File: src/rtl/stall_pkg.sv
// Shared types and default sizes for the clocked stall element.
//   in_state_t  : upstream handshake FSM states
//   out_state_t : downstream handshake FSM states
//   STALL_DEPTH_DEF / STALL_DATA_W_DEF : default FIFO depth and token width
package stall_pkg;

    localparam int unsigned STALL_DEPTH_DEF  = 3;
    localparam int unsigned STALL_DATA_W_DEF = 1;

    typedef enum logic {
        IN_IDLE,
        IN_ACK
    } in_state_t;

    typedef enum logic [1:0] {
        OUT_IDLE,
        OUT_REQ,
        OUT_RTZ
    } out_state_t;

endpackage

File: src/rtl/stall_sync2.sv
// Two-flop synchronizer for a single asynchronous control bit.
//   clk : sampling clock
//   rst : synchronous active-high reset, both flops clear to 0
//   d   : asynchronous input
//   q   : synchronized output, two edges behind d
module stall_sync2 (
    input  logic clk,
    input  logic rst,
    input  logic d,
    output logic q
);

    logic meta;

    always_ff @(posedge clk) begin
        if (rst) begin
            meta <= 1'b0;
            q    <= 1'b0;
        end else begin
            meta <= d;
            q    <= meta;
        end
    end

endmodule

File: src/rtl/stall_3_1_stage.sv
// Clocked stall element between two 4-phase req/ack pipeline stages.
// A DEPTH-entry FIFO absorbs back-pressure; upstream is stalled (ack held
// low) while the FIFO is full, downstream is served strictly in order.
// Optional macro STALL_3_1_SYNC_EN: route temp_req_in and temp_ack_in
// through 2-flop synchronizers; otherwise both are sampled directly.
// Ports:
//   clk, rst       : clock, synchronous active-high reset
//   temp_req_in    : upstream request
//   temp_data_in   : upstream token, valid while temp_req_in=1
//   temp_ack_out   : acknowledge to upstream
//   temp_req_out   : request to downstream
//   temp_data_out  : token to downstream, stable while temp_req_out=1
//   temp_ack_in    : acknowledge from downstream
module stall_3_1_stage
    import stall_pkg::*;
#(
    parameter int unsigned DEPTH  = STALL_DEPTH_DEF,
    parameter int unsigned DATA_W = STALL_DATA_W_DEF
) (
    input  logic              clk,
    input  logic              rst,
    input  logic              temp_req_in,
    input  logic [DATA_W-1:0] temp_data_in,
    output logic              temp_ack_out,
    output logic              temp_req_out,
    output logic [DATA_W-1:0] temp_data_out,
    input  logic              temp_ack_in
);

    localparam int unsigned PTR_W = (DEPTH > 1) ? $clog2(DEPTH) : 1;
    localparam int unsigned CNT_W = $clog2(DEPTH + 1);
    localparam logic [PTR_W-1:0] PTR_LAST = PTR_W'(DEPTH - 1);
    localparam logic [CNT_W-1:0] CNT_FULL = CNT_W'(DEPTH);

    logic              req_s;
    logic              ack_s;
    in_state_t         in_state;
    in_state_t         in_state_nxt;
    out_state_t        out_state;
    out_state_t        out_state_nxt;
    logic [DATA_W-1:0] mem [DEPTH];
    logic [PTR_W-1:0]  wr_ptr;
    logic [PTR_W-1:0]  rd_ptr;
    logic [CNT_W-1:0]  count;
    logic              full;
    logic              empty;
    logic              push;
    logic              pop;
    logic              load;

    // Input conditioning
`ifdef STALL_3_1_SYNC_EN
    stall_sync2 u_sync_req (.clk(clk), .rst(rst), .d(temp_req_in), .q(req_s));
    stall_sync2 u_sync_ack (.clk(clk), .rst(rst), .d(temp_ack_in), .q(ack_s));
`else
    assign req_s = temp_req_in;
    assign ack_s = temp_ack_in;
`endif

    function automatic logic [PTR_W-1:0] ptr_inc(input logic [PTR_W-1:0] p);
        return (p == PTR_LAST) ? '0 : p + PTR_W'(1);
    endfunction

    // Occupancy judged from the registered (pre-edge) count
    assign full  = (count == CNT_FULL);
    assign empty = (count == '0);

    // State registers
    always_ff @(posedge clk) begin
        if (rst) begin
            in_state  <= IN_IDLE;
            out_state <= OUT_IDLE;
        end else begin
            in_state  <= in_state_nxt;
            out_state <= out_state_nxt;
        end
    end

    // Upstream next state
    always_comb begin
        in_state_nxt = in_state;
        case (in_state)
            IN_IDLE: if (req_s && !full) in_state_nxt = IN_ACK;
            IN_ACK:  if (!req_s)         in_state_nxt = IN_IDLE;
            default:                     in_state_nxt = IN_IDLE;
        endcase
    end

    // Downstream next state; a stale ack in OUT_IDLE blocks a new request
    always_comb begin
        out_state_nxt = out_state;
        case (out_state)
            OUT_IDLE: if (!empty && !ack_s) out_state_nxt = OUT_REQ;
            OUT_REQ:  if (ack_s)            out_state_nxt = OUT_RTZ;
            OUT_RTZ:  if (!ack_s)           out_state_nxt = OUT_IDLE;
            default:                        out_state_nxt = OUT_IDLE;
        endcase
    end

    // FIFO strobes decoded from state and inputs
    always_comb begin
        push = 1'b0;
        pop  = 1'b0;
        load = 1'b0;
        if (in_state == IN_IDLE && req_s && !full)       push = 1'b1;
        if (out_state == OUT_REQ && ack_s)               pop  = 1'b1;
        if (out_state == OUT_IDLE && !empty && !ack_s)   load = 1'b1;
    end

    // Storage array, no reset needed
    always_ff @(posedge clk) begin
        if (push) mem[wr_ptr] <= temp_data_in;
    end

    // Pointers, occupancy and registered handshake outputs
    always_ff @(posedge clk) begin
        if (rst) begin
            wr_ptr        <= '0;
            rd_ptr        <= '0;
            count         <= '0;
            temp_ack_out  <= 1'b0;
            temp_req_out  <= 1'b0;
            temp_data_out <= '0;
        end else begin
            temp_ack_out <= (in_state_nxt == IN_ACK);
            temp_req_out <= (out_state_nxt == OUT_REQ);
            if (push) wr_ptr <= ptr_inc(wr_ptr);
            if (pop)  rd_ptr <= ptr_inc(rd_ptr);
            if (load) temp_data_out <= mem[rd_ptr];
            case ({push, pop})
                2'b10:   count <= count + CNT_W'(1);
                2'b01:   count <= count - CNT_W'(1);
                default: count <= count;
            endcase
        end
    end

endmodule

File: config.mk
export PLATFORM = ihp-sg13g2
export DESIGN_NAME = stall_3_1_stage
export DESIGN_NICKNAME = d
export VERILOG_FILES = /design/src/rtl/stall_pkg.sv /design/src/rtl/stall_sync2.sv /design/src/rtl/stall_3_1_stage.sv
export SDC_FILE = /design/constraint.sdc
export NUM_CORES = 1
export LEC_CHECK = 0
export BUFFER_PORTS_ARGS = -buffer_cell sg13g2_buf_2
export CAP_MARGIN = 20
export CORE_AREA = 24 24 87 90
export CTS_CLUSTER_SIZE = 8
export DETAILED_ROUTE_END_ITERATION = 12
export DIE_AREA = 0 0 111 114
export PLACE_DENSITY_LB_ADDON = 0.08
export SLEW_MARGIN = 20
export SYNTH_ARGS = -nofsm -noshare
export SYNTH_HDL_FRONTEND = slang
export SYNTH_SLANG_ARGS = --single-unit
File: constraint.sdc
create_clock -name clk -period 2.5 [get_ports clk]
set_clock_uncertainty 0.15 [all_clocks]
set_input_delay 0.125 -clock clk [delete_from_list [all_inputs] [get_ports clk]]
set_output_delay 0.125 -clock clk [all_outputs]
set_load 0.05 [all_outputs]
File: ihp-sg13g2_excerpts/config.mk
# Some lines of ihp-sg13g2/config.mk
# The design's config.mk overrides what is set with ?=.
export DONT_USE_CELLS += \
sg13g2_lgcp_1 \
sg13g2_sighold \
sg13g2_slgcp_1 \
sg13g2_dfrbp_2
export MIN_ROUTING_LAYER    ?= Metal2
export MAX_ROUTING_LAYER    ?= Metal5
File: ihp-sg13g2_excerpts/tech.lef
# Some lines of ihp-sg13g2/lef/sg13g2_tech.lef
LAYER Metal2
  TYPE ROUTING ;
  DIRECTION VERTICAL ;
  PITCH 0.48 ;
  WIDTH 0.20 ;
END Metal2
LAYER Metal3
  TYPE ROUTING ;
  DIRECTION HORIZONTAL ;
  PITCH 0.42 ;
  WIDTH 0.20 ;
END Metal3
LAYER Metal4
  TYPE ROUTING ;
  DIRECTION VERTICAL ;
  PITCH 0.48 ;
  WIDTH 0.20 ;
END Metal4
LAYER Metal5
  TYPE ROUTING ;
  DIRECTION HORIZONTAL ;
  PITCH 0.42 ;
  WIDTH 0.20 ;
END Metal5
# Some lines of ihp-sg13g2/lef/sg13g2_stdcell.lef
SITE CoreSite
  CLASS CORE ;
  SIZE 0.48 BY 3.78 ;
END CoreSite
File: ihp-sg13g2_excerpts/setRC.tcl
# Some lines of ihp-sg13g2/setRC.tcl
# kohm/um and pF/um, for estimates until the routed wires are extracted.
set_layer_rc -layer Metal2 -resistance 2.53519E-03 -capacitance 1.69121E-04
set_layer_rc -layer Metal3 -resistance 1.54329E-03 -capacitance 1.82832E-04
set_layer_rc -layer Metal4 -resistance 6.31424E-04 -capacitance 1.66454E-04
set_layer_rc -layer Metal5 -resistance 6.84051E-04 -capacitance 8.57431E-05
set_wire_rc -signal -resistance 2.07259E-03 -capacitance 1.73072E-04
set_wire_rc -clock -resistance 2.48603E-03 -capacitance 1.44812E-04
File: ihp-sg13g2_excerpts/cells.lib
/* An excerpt, not the whole library; the values are those that the flow read. Cells: for some kinds
   of gate, the type with the most instances after synthesis of the first run. It also covers part
   of the worst setup path after layout of the first run. Some of that path's arcs have their delay
   table, in full. Everything else is left out. */
/* ihp-sg13g2/lib/sg13g2_stdcell_typ_1p20V_25C.lib */
library (sg13g2_stdcell_typ_1p20V_25C) {
  delay_model : table_lookup;
  capacitive_load_unit (1,pf);
  leakage_power_unit : "1pW";
  time_unit : "1ns";
  voltage_unit : "1V";
  input_threshold_pct_fall : 50;
  input_threshold_pct_rise : 50;
  nom_temperature : 25;
  nom_voltage : 1.2;
  output_threshold_pct_fall : 50;
  output_threshold_pct_rise : 50;
  slew_lower_threshold_pct_fall : 20;
  slew_lower_threshold_pct_rise : 20;
  slew_upper_threshold_pct_fall : 80;
  slew_upper_threshold_pct_rise : 80;
  operating_conditions (sg13g2_stdcell_typ_1p20V_25C) {
    process : 1;
    temperature : 25;
    voltage : 1.2;
  }
  lu_table_template (TIMING_DELAY_7x7ds1) {
    variable_1 : input_net_transition;
    variable_2 : total_output_net_capacitance;
  }
  cell (sg13g2_a21oi_1) {
    area : 9.072;
    cell_leakage_power : 114.477;
    pin (Y) {
      direction : "output";
      function : "!((A1*A2)+B1)";
      max_capacitance : 0.3;
    }
    pin (A1) {
      direction : "input";
      capacitance : 0.00301392;
    }
    pin (A2) {
      direction : "input";
      capacitance : 0.00304949;
    }
    pin (B1) {
      direction : "input";
      capacitance : 0.00287829;
    }
  }
  cell (sg13g2_dfrbpq_1) {
    area : 48.9888;
    cell_leakage_power : 510.516;
    pin (Q) {
      direction : "output";
      function : "IQ";
      max_capacitance : 0.3;
    }
    pin (CLK) {
      direction : "input";
      capacitance : 0.00276968;
    }
    pin (D) {
      direction : "input";
      capacitance : 0.00141962;
    }
    pin (RESET_B) {
      direction : "input";
      capacitance : 0.00508666;
    }
    ff (IQ,IQN) {
      clear : "RESET_B'";
      clocked_on : "CLK";
      next_state : "D";
    }
  }
  cell (sg13g2_dlygate4sd3_1) {
    area : 16.3296;
    pin (X) {
      direction : "output";
      function : "A";
      max_capacitance : 0.3;
      timing () {
        related_pin : "A";
        timing_sense : positive_unate;
        timing_type : combinational;
        cell_rise (TIMING_DELAY_7x7ds1) {
          index_1 ("0.0186, 0.0966, 0.174, 0.3294, 0.6408, 1.263, 2.5074");
          index_2 ("0.001, 0.0234, 0.039, 0.0648, 0.108, 0.18, 0.3");
          values ( \
            "0.345051, 0.422955, 0.467798, 0.540285, 0.660611, 0.859992, 1.19218", \
            "0.385669, 0.463611, 0.508373, 0.581009, 0.70106, 0.900757, 1.23277", \
            "0.415674, 0.493533, 0.53849, 0.610883, 0.731079, 0.930462, 1.26296", \
            "0.461351, 0.539393, 0.584227, 0.656789, 0.776793, 0.976513, 1.30874", \
            "0.528205, 0.60632, 0.651133, 0.723748, 0.843957, 1.04332, 1.37549", \
            "0.623385, 0.701443, 0.746487, 0.818748, 0.938895, 1.13876, 1.4709", \
            "0.743936, 0.822147, 0.867085, 0.939523, 1.05976, 1.25922, 1.59155" \
          );
        }
      }
    }
    pin (A) {
      direction : "input";
      capacitance : 0.00150175;
    }
  }
  cell (sg13g2_mux2_1) {
    area : 18.144;
    cell_leakage_power : 246.339;
    pin (X) {
      direction : "output";
      function : "(!S*A0)+(S*A1)";
      max_capacitance : 0.3;
    }
    pin (A0) {
      direction : "input";
      capacitance : 0.00278055;
    }
    pin (A1) {
      direction : "input";
      capacitance : 0.00288461;
    }
    pin (S) {
      direction : "input";
      capacitance : 0.00505031;
    }
  }
  cell (sg13g2_nand3b_1) {
    area : 12.7008;
    pin (Y) {
      direction : "output";
      function : "!(!A_N*B*C)";
      max_capacitance : 0.3;
      timing () {
        related_pin : "C";
        timing_sense : negative_unate;
        timing_type : combinational;
        cell_fall (TIMING_DELAY_7x7ds1) {
          index_1 ("0.0186, 0.0966, 0.174, 0.3294, 0.6408, 1.263, 2.5074");
          index_2 ("0.001, 0.0234, 0.039, 0.0648, 0.108, 0.18, 0.3");
          values ( \
            "0.0602347, 0.196311, 0.289526, 0.443685, 0.701302, 1.13078, 1.84671", \
            "0.0852217, 0.226951, 0.320666, 0.475036, 0.733121, 1.16292, 1.87931", \
            "0.10193, 0.253028, 0.347963, 0.502714, 0.761096, 1.19073, 1.90678", \
            "0.125252, 0.297875, 0.3982, 0.556315, 0.81563, 1.24579, 1.96327", \
            "0.156048, 0.372453, 0.48493, 0.655241, 0.923731, 1.35708, 2.07363", \
            "0.194118, 0.488339, 0.623842, 0.820704, 1.115, 1.57035, 2.29791", \
            "0.252543, 0.653643, 0.835225, 1.07949, 1.42691, 1.93549, 2.71271" \
          );
        }
      }
    }
    pin (A_N) {
      direction : "input";
      capacitance : 0.00222256;
    }
    pin (B) {
      direction : "input";
      capacitance : 0.00297309;
    }
    pin (C) {
      direction : "input";
      capacitance : 0.00298984;
    }
  }
  cell (sg13g2_o21ai_1) {
    area : 9.072;
    cell_leakage_power : 126.64;
    pin (Y) {
      direction : "output";
      function : "!((A1+A2)*B1)";
      max_capacitance : 0.3;
    }
    pin (A1) {
      direction : "input";
      capacitance : 0.00337155;
    }
    pin (A2) {
      direction : "input";
      capacitance : 0.0033406;
    }
    pin (B1) {
      direction : "input";
      capacitance : 0.00320963;
    }
  }
}
* The excerpt's cells in the synthesized netlist of the first run
** Cells by type
- dfrbpq_1 :: count 13, area 636.9 um^2
- o21ai_1 :: count 6, area 54.4 um^2
- mux2_1 :: count 5, area 90.7 um^2
- a21oi_1 :: count 5, area 45.4 um^2
- nand3b_1 :: count 1, area 12.7 um^2
- other types (21) :: count 36, area 366.5 um^2
- total :: count 66, area 1206.6 um^2

* Slew, load and delay along the final worst setup path of the first run
Extracted parasitics: loads include the wires, and delays are computed at the effective capacitance, not at the whole load.
** Launch
- Path type :: in2reg
- Arrival at the input port :: 0.1250 ns
** Arcs
- dlygate4sd3_1 :: timing arc A to X, transitions rise to rise, wire delay to the input 0.0000 ns, input slew 0.0000 ns, load capacitance 0.0033 pF, arc delay 0.3435 ns, arrival at the output 0.4685 ns
- buf_2 :: timing arc A to X, transitions rise to rise, wire delay to the input 0.0000 ns, input slew 0.0357 ns, load capacitance 0.0166 pF, arc delay 0.0882 ns, arrival at the output 0.5568 ns
- nand3b_1 :: timing arc C to Y, transitions rise to fall, wire delay to the input 0.0001 ns, input slew 0.0444 ns, load capacitance 0.0325 pF, arc delay 0.2606 ns, arrival at the output 0.8174 ns
- or4_2 :: timing arc D to X, transitions fall to fall, wire delay to the input 0.0005 ns, input slew 0.2848 ns, load capacitance 0.0041 pF, arc delay 0.2801 ns, arrival at the output 1.0981 ns
- and4_1 :: timing arc C to X, transitions fall to fall, wire delay to the input 0.0000 ns, input slew 0.0586 ns, load capacitance 0.0021 pF, arc delay 0.0957 ns, arrival at the output 1.1938 ns
** End of the path
- Data arrival time :: 1.1938 ns
- Required time :: 2.4247 ns
- Slack :: 1.2309 ns

==> flow_summary.ini, run 1 <==
[worst_setup_path]
cp.required_ns = 2.42
critPathLaunchType = input port
slowest_delay_ns = 0.34
cp.arrival_ns = 1.19
cp_max_fo = 8
cp_cell_sequence = dlygate4sd3_1 -> buf_2 -> nand3b_1 -> or4_2 -> and4_1
r2r-start = temp_req_out
worstSetupStartpoint = temp_ack_in
end_kind = flop
slowest_stage = dlygate4sd3_1
worstSetupPathType = input port to flop

[clocking]
cts_buffers = 3
clkSinkCount = 13
cts_tree = done
path_clk_slew_ns = 0.08
insertion_delay_ns = 0.18
cts_setup_buffers = 0
cts_max_level = 1
clk_path_buf_depth = 2
cts_root_buffer = buf_2

[sta]
final-setup-viol-count = 0
rsz0062_at_grt = false
final_hold_viol_count = 0
finalCritPeriodShare_pct = 50.8
worstMarginPinSlew_ns = 0.285
max_slew_margin_pct = 88.6
slew_viol_final = 0
drv_fanout = 0
tns_ns = 0
max_freq_mhz = 788
setup_ws_ns = 1.23
layout_min_cycle_time_ns = 1.27

[power]
power_density_mw_per_mm2 = 319
p_sw_share_pct = 18.9
leakagePower_nw = 152
power_uw = 460
p_seq_share_pct = 70.8
peakVddDrop_uv = 2830
p_comb_share_pct = 13.6
intPower_uw = 373
switching_power_uw = 86.7
clkPwrFrac_pct = 15.6

[routing]
ant_nets = 0
drc = 0
drtIter0Drc = 28
firstDrtPassIters = 3
via_count = 498
wl_um = 1770
routed_via_density = 5.41
avgRoutedWirePerCell_um = 19.3

[final_layout]
diodes = 0
layout-drive-gt1-share_pct = 14.1
seqCellArea_um2 = 637
final_nets = 98
final_cell_mix = dfrbpq_1 (13), tiehi (13), buf_2 (10)
syn_to_final_growth_pct = 19.4
fill_cells = 253
multi_input_area_um2 = 513
design_area_mm2 = 0.00144

[global_routing]
gr-usage-all-layers_pct = 2.09
grt_overflow = 0
grt_pass1_wl_um = 2790
grt_pass1_vias = 485
grt_start_max_net_pins = 9
antenna_found_initial = 0

[synth]
synth_cell_types = 26
ys_ff_latch = 13
synth-seq-area-share_pct = 52.8
ys_warn_count = 1
avgSynthCellArea_um2 = 18.3
synthCells = 66
netlist_area_mm2 = 0.00121

[placed_design]
gp_congestion = 0.473
placed_area_mm2 = 0.00134
place.port_buffers = 7
post-place-ws_ns = 1.38

[floorplan]
dieArea_mm2 = 0.0127
nWellTaps = 0
die_w_um = 111
ios = 8
dieHeight_um = 114
core_area_mm2 = 0.00380
rows = 16
start_util_pct = 31.7

[job]
cap_violations = 0

[min_path]
hold_path_class = input port to flop
min-delay-start = rst

[outcome]
status = finished clean
[cell usage after synthesis]
master | n | share of area, %
buf_4 | 1 | 1.2
dfrbpq_1 | 13 | 53
or3_1 | 4 | 4.2
and3_1 | 1 | 1.1
and4_1 | 1 | 1.2
nor2_1 | 2 | 1.2
nand2b_1 | 2 | 1.5
nand3b_1 | 1 | 1.1
inv_1 | 5 | 2.3
nor4_1 | 2 | 1.8
buf_1 | 1 | 0.60
and2_1 | 1 | 0.75
or4_1 | 1 | 1.2
xor2_1 | 2 | 2.4
nor3_1 | 3 | 2.3
a21oi_1 | 5 | 3.8
mux2_1 | 5 | 7.5
o21ai_1 | 6 | 4.5
nor2b_2 | 1 | 1.1
nand2_1 | 3 | 1.8
a21o_1 | 1 | 1.1
nor2b_1 | 1 | 0.75
or4_2 | 1 | 1.4
tiehi | 1 | 0.60
nand4_1 | 1 | 0.90
nand2b_2 | 1 | 1.2
[registers in the layout (all words and copies together), names as in the netlist]
name	count
temp_ack_out	1
temp_data_out	1
rd_ptr	2
count	2
out_state	1
temp_req_out	1
wr_ptr	2
mem	3
[power by group through the flow]
| stage | Combinational (mW) | Clock (mW) | Sequential, mW |
|---|---|---|---|
| 6_report | 0.0623 | 0.0717 | 0.326 |
| 5_1_grt | 0.0687 | 0.0837 | 0.327 |
| 4_1_cts | 0.0629 | 0.0748 | 0.326 |
| 3_5_place_dp | 0.0582 | 0 | 0.333 |
| 3_3_place_gp | 0.0582 | 0 | 0.333 |
| 2_1_floorplan | 0.0412 | 0 | 0.335 |
[cell families (layout without fill, tap and decap cells)]
| family | count (synthesis) | after routing | synth area share, % |
|---|---|---|---|
| flip-flops | 13 | 13 | 52.8 |
| XOR/XNOR | 2 | 2 | 2.41 |
| AND/OR/NAND/NOR | 26 | 26 | 23.3 |
| other | 1 | 13 | 0.602 |
| buffers and inverters | 7 | 21 | 4.06 |
| multiplexers | 5 | 5 | 7.52 |
| AO/OA/AOI/OAI | 12 | 12 | 9.32 |
[final cells by class]
cell class / count / area share [%]
clock inverters: 1 / 0.378
repair buffers: 12 / 9.45
multi-input cells: 45 / 35.6
tie cells: 13 / 6.55
flip-flops and latches: 13 / 44.2
clock buffers: 3 / 1.89
inverters: 5 / 1.89
[per-layer routing]
| metal | share of wire, % | track usage [%] | wire length, um | vias up |
|---|---|---|---|---|
| Metal3 | 50 | 3.89 | 889 | 0 |
| Metal4 | 0 | 0 | 0 | 0 |
| Metal2 | 50 | 4.51 | 884 | 217 |
| Metal5 | 0 | 0 | 0 | - |
| Metal1 | - | - | - | 281 |
[timing repair]
action,4_1_cts,5_1_grt
hold buffers,4,0
endpoints found under the hold margin,6,0
resized for setup,0,0
[worst max-delay path: cells and delay by family]
kind | cells | cell delay (ns)
buf+inv | 2 | 0.43
simple gates | 3 | 0.64
[path summary, 6_finish.rpt]
check	slack, ns	cells past startpoint	endpoint
worst max-delay path	1.23	5	count[1]
worst min-delay path	0.01	4	temp_data_out
worst max register to register	1.36	3	count[1]
worst min register to register	0.18	1	mem[2]
[stage by stage]
step	utilization, %	std cells	hold WS (ns)
final	37.9	92	0.0125
after global routing	37.9	92	0.00914
after CTS	37.9	92	0.00440
after detailed placement	35.3	84	0.136
after global placement	35.3	84	0.132
after floorplan	-	78	0.0357
(Power assumes the default switching activity.)
==> run 2, diff against run 1 <==
==> constraint.sdc (replaced) <==
create_clock -name clk -period 1 [get_ports clk]
set_clock_uncertainty 0.15 [all_clocks]
set_input_delay 0.05 -clock clk [delete_from_list [all_inputs] [get_ports clk]]
set_output_delay 0.05 -clock clk [all_outputs]
set_load 0.05 [all_outputs]
==> flow_summary.ini, run 2 (synthesis gave the netlist of run 1 again) <==
[worst_setup_path]
end_kind = flop
cp.required_ns = 0.92
critPathLaunchType = flop
cp.arrival_ns = 0.90
worstSetupPathType = flop to flop
cp_max_fo = 3

[sta]
max_freq_mhz = 1020
drv_fanout = 0
slew_viol_final = 0
final-setup-viol-count = 0
worstMarginPinSlew_ns = 0.166
rsz0062_at_grt = true
final_hold_viol_count = 0
finalCritPeriodShare_pct = 98.2
max_slew_margin_pct = 93.4
setup_ws_ns = 0.0176
hold_ws_ns = 0.0286
layout_min_cycle_time_ns = 0.982

[final_layout]
final_nets = 110
final_cell_mix = buf_2 (13), tiehi (13), dfrbpq_1 (11)
diodes = 0
multi_input_area_um2 = 513
largest_reg_flops = 3
syn_to_final_growth_pct = 27.4
design_area_mm2 = 0.00154
seqCellArea_um2 = 640
fin_cells = 104
largest-register = mem
fill_cells = 242
layout-drive-gt1-share_pct = 17.3

[min_path]
hold_path_class = input port to flop

[global_routing]
grt_overflow = 0
antenna_found_initial = 0
grt_start_max_net_pins = 9
gr-usage-all-layers_pct = 2.25
grt_pass1_wl_um = 3000
grt_pass1_vias = 533

[clocking]
cts_buffers = 3
path_clk_slew_ns = 0.08
clkSinkCount = 13
cts_max_level = 1
cts_root_buffer = buf_2
clk_path_buf_depth = 2
insertion_delay_ns = 0.17
cts_tree = done

[floorplan]
nWellTaps = 0
rows = 16
core_area_mm2 = 0.00380
dieArea_mm2 = 0.0127
ios = 8
start_util_pct = 31.7
dieHeight_um = 114
die_w_um = 111

[routing]
drtIter0Drc = 22
drc = 0
wl_metal2_um = 969
firstDrtPassIters = 3
via_count = 521
wl_metal3_um = 890
metal4_wirelength_um = 0
ant_nets = 0
avgRoutedWirePerCell_um = 17.9
routed_via_density = 5.01
wl_um = 1860

[job]
cap_violations = 0

[placed_design]
post-place-ws_ns = -0.00457
place.port_buffers = 7
gp_congestion = 0.483
place_inst = 92
dp_hpwl_um = 1420
placed_area_mm2 = 0.00141

[power]
power_density_mw_per_mm2 = 753
peakVddDrop_uv = 4020
leakagePower_nw = 148

[outcome]
status = finished clean
-- run 2: cell count changes in the layout (fill, tap and decap cells not counted), sizes merged --
cell and change:
buf +12
-- run 2: critical path, cell delays in order, from the launching register on --
cell and delay (ns):
dfrbpq_1 0.20, nand3b_1 0.15, buf_1 0.10, or4_2 0.19, and4_1 0.09
-- run 2: stage by stage --
stage	TNS, ns	power (mW)	utilization [%]
after floorplan	-0.0190	0.942	-
after global placement	0	0.987	37.0
after detailed placement	-0.00457	0.986	37.0
after CTS	0	1.17	40.1
after global routing	-0.109	1.21	40.4
final	0	1.16	40.4
-- run 2: path summary, 6_finish.rpt --
path / from / depth (start not counted) / end / slack [ns]
max: out_state[1] / 4 / count[1] / 0.02
min: temp_req_in / 4 / count[0] / 0.03
max reg2reg: out_state[1] / 4 / count[1] / 0.02
min reg2reg: mem[2] / 1 / mem[2] / 0.18
-- run 2: power breakdown --
group / total (mW) / switching (mW) / internal (mW)
Sequential: 0.809 / 0.0241 / 0.785
Clock: 0.172 / 0.109 / 0.0635
Combinational: 0.176 / 0.0801 / 0.0962
-- run 2: final cells by class --
type	instances	area share [%]
Sequential cell	13	41.7
Timing Repair Buffer	24	14.9
Clock buffer	3	1.77
Tie cell	13	6.14
Multi-Input combinational cell	45	33.4
Inverter	5	1.77
Clock inverter	1	0.354
-- run 2: metal layers --
metal	part of all wire, %	global-route usage [%]	vias up
Metal1	-	-	305
Metal2	52	4.97	216
Metal3	48	4.12	0
Metal4	0	0	0
Metal5	0	0	-
-- run 2: what timing repair did --
action                                  4_1_cts  5_1_grt
hold buffers                                  4        0
endpoints found under the hold margin        12        0
setup buffers                                 3        1
endpoints found under the setup margin        2        5
pin swaps                                     2        2
resized for setup                             0        2
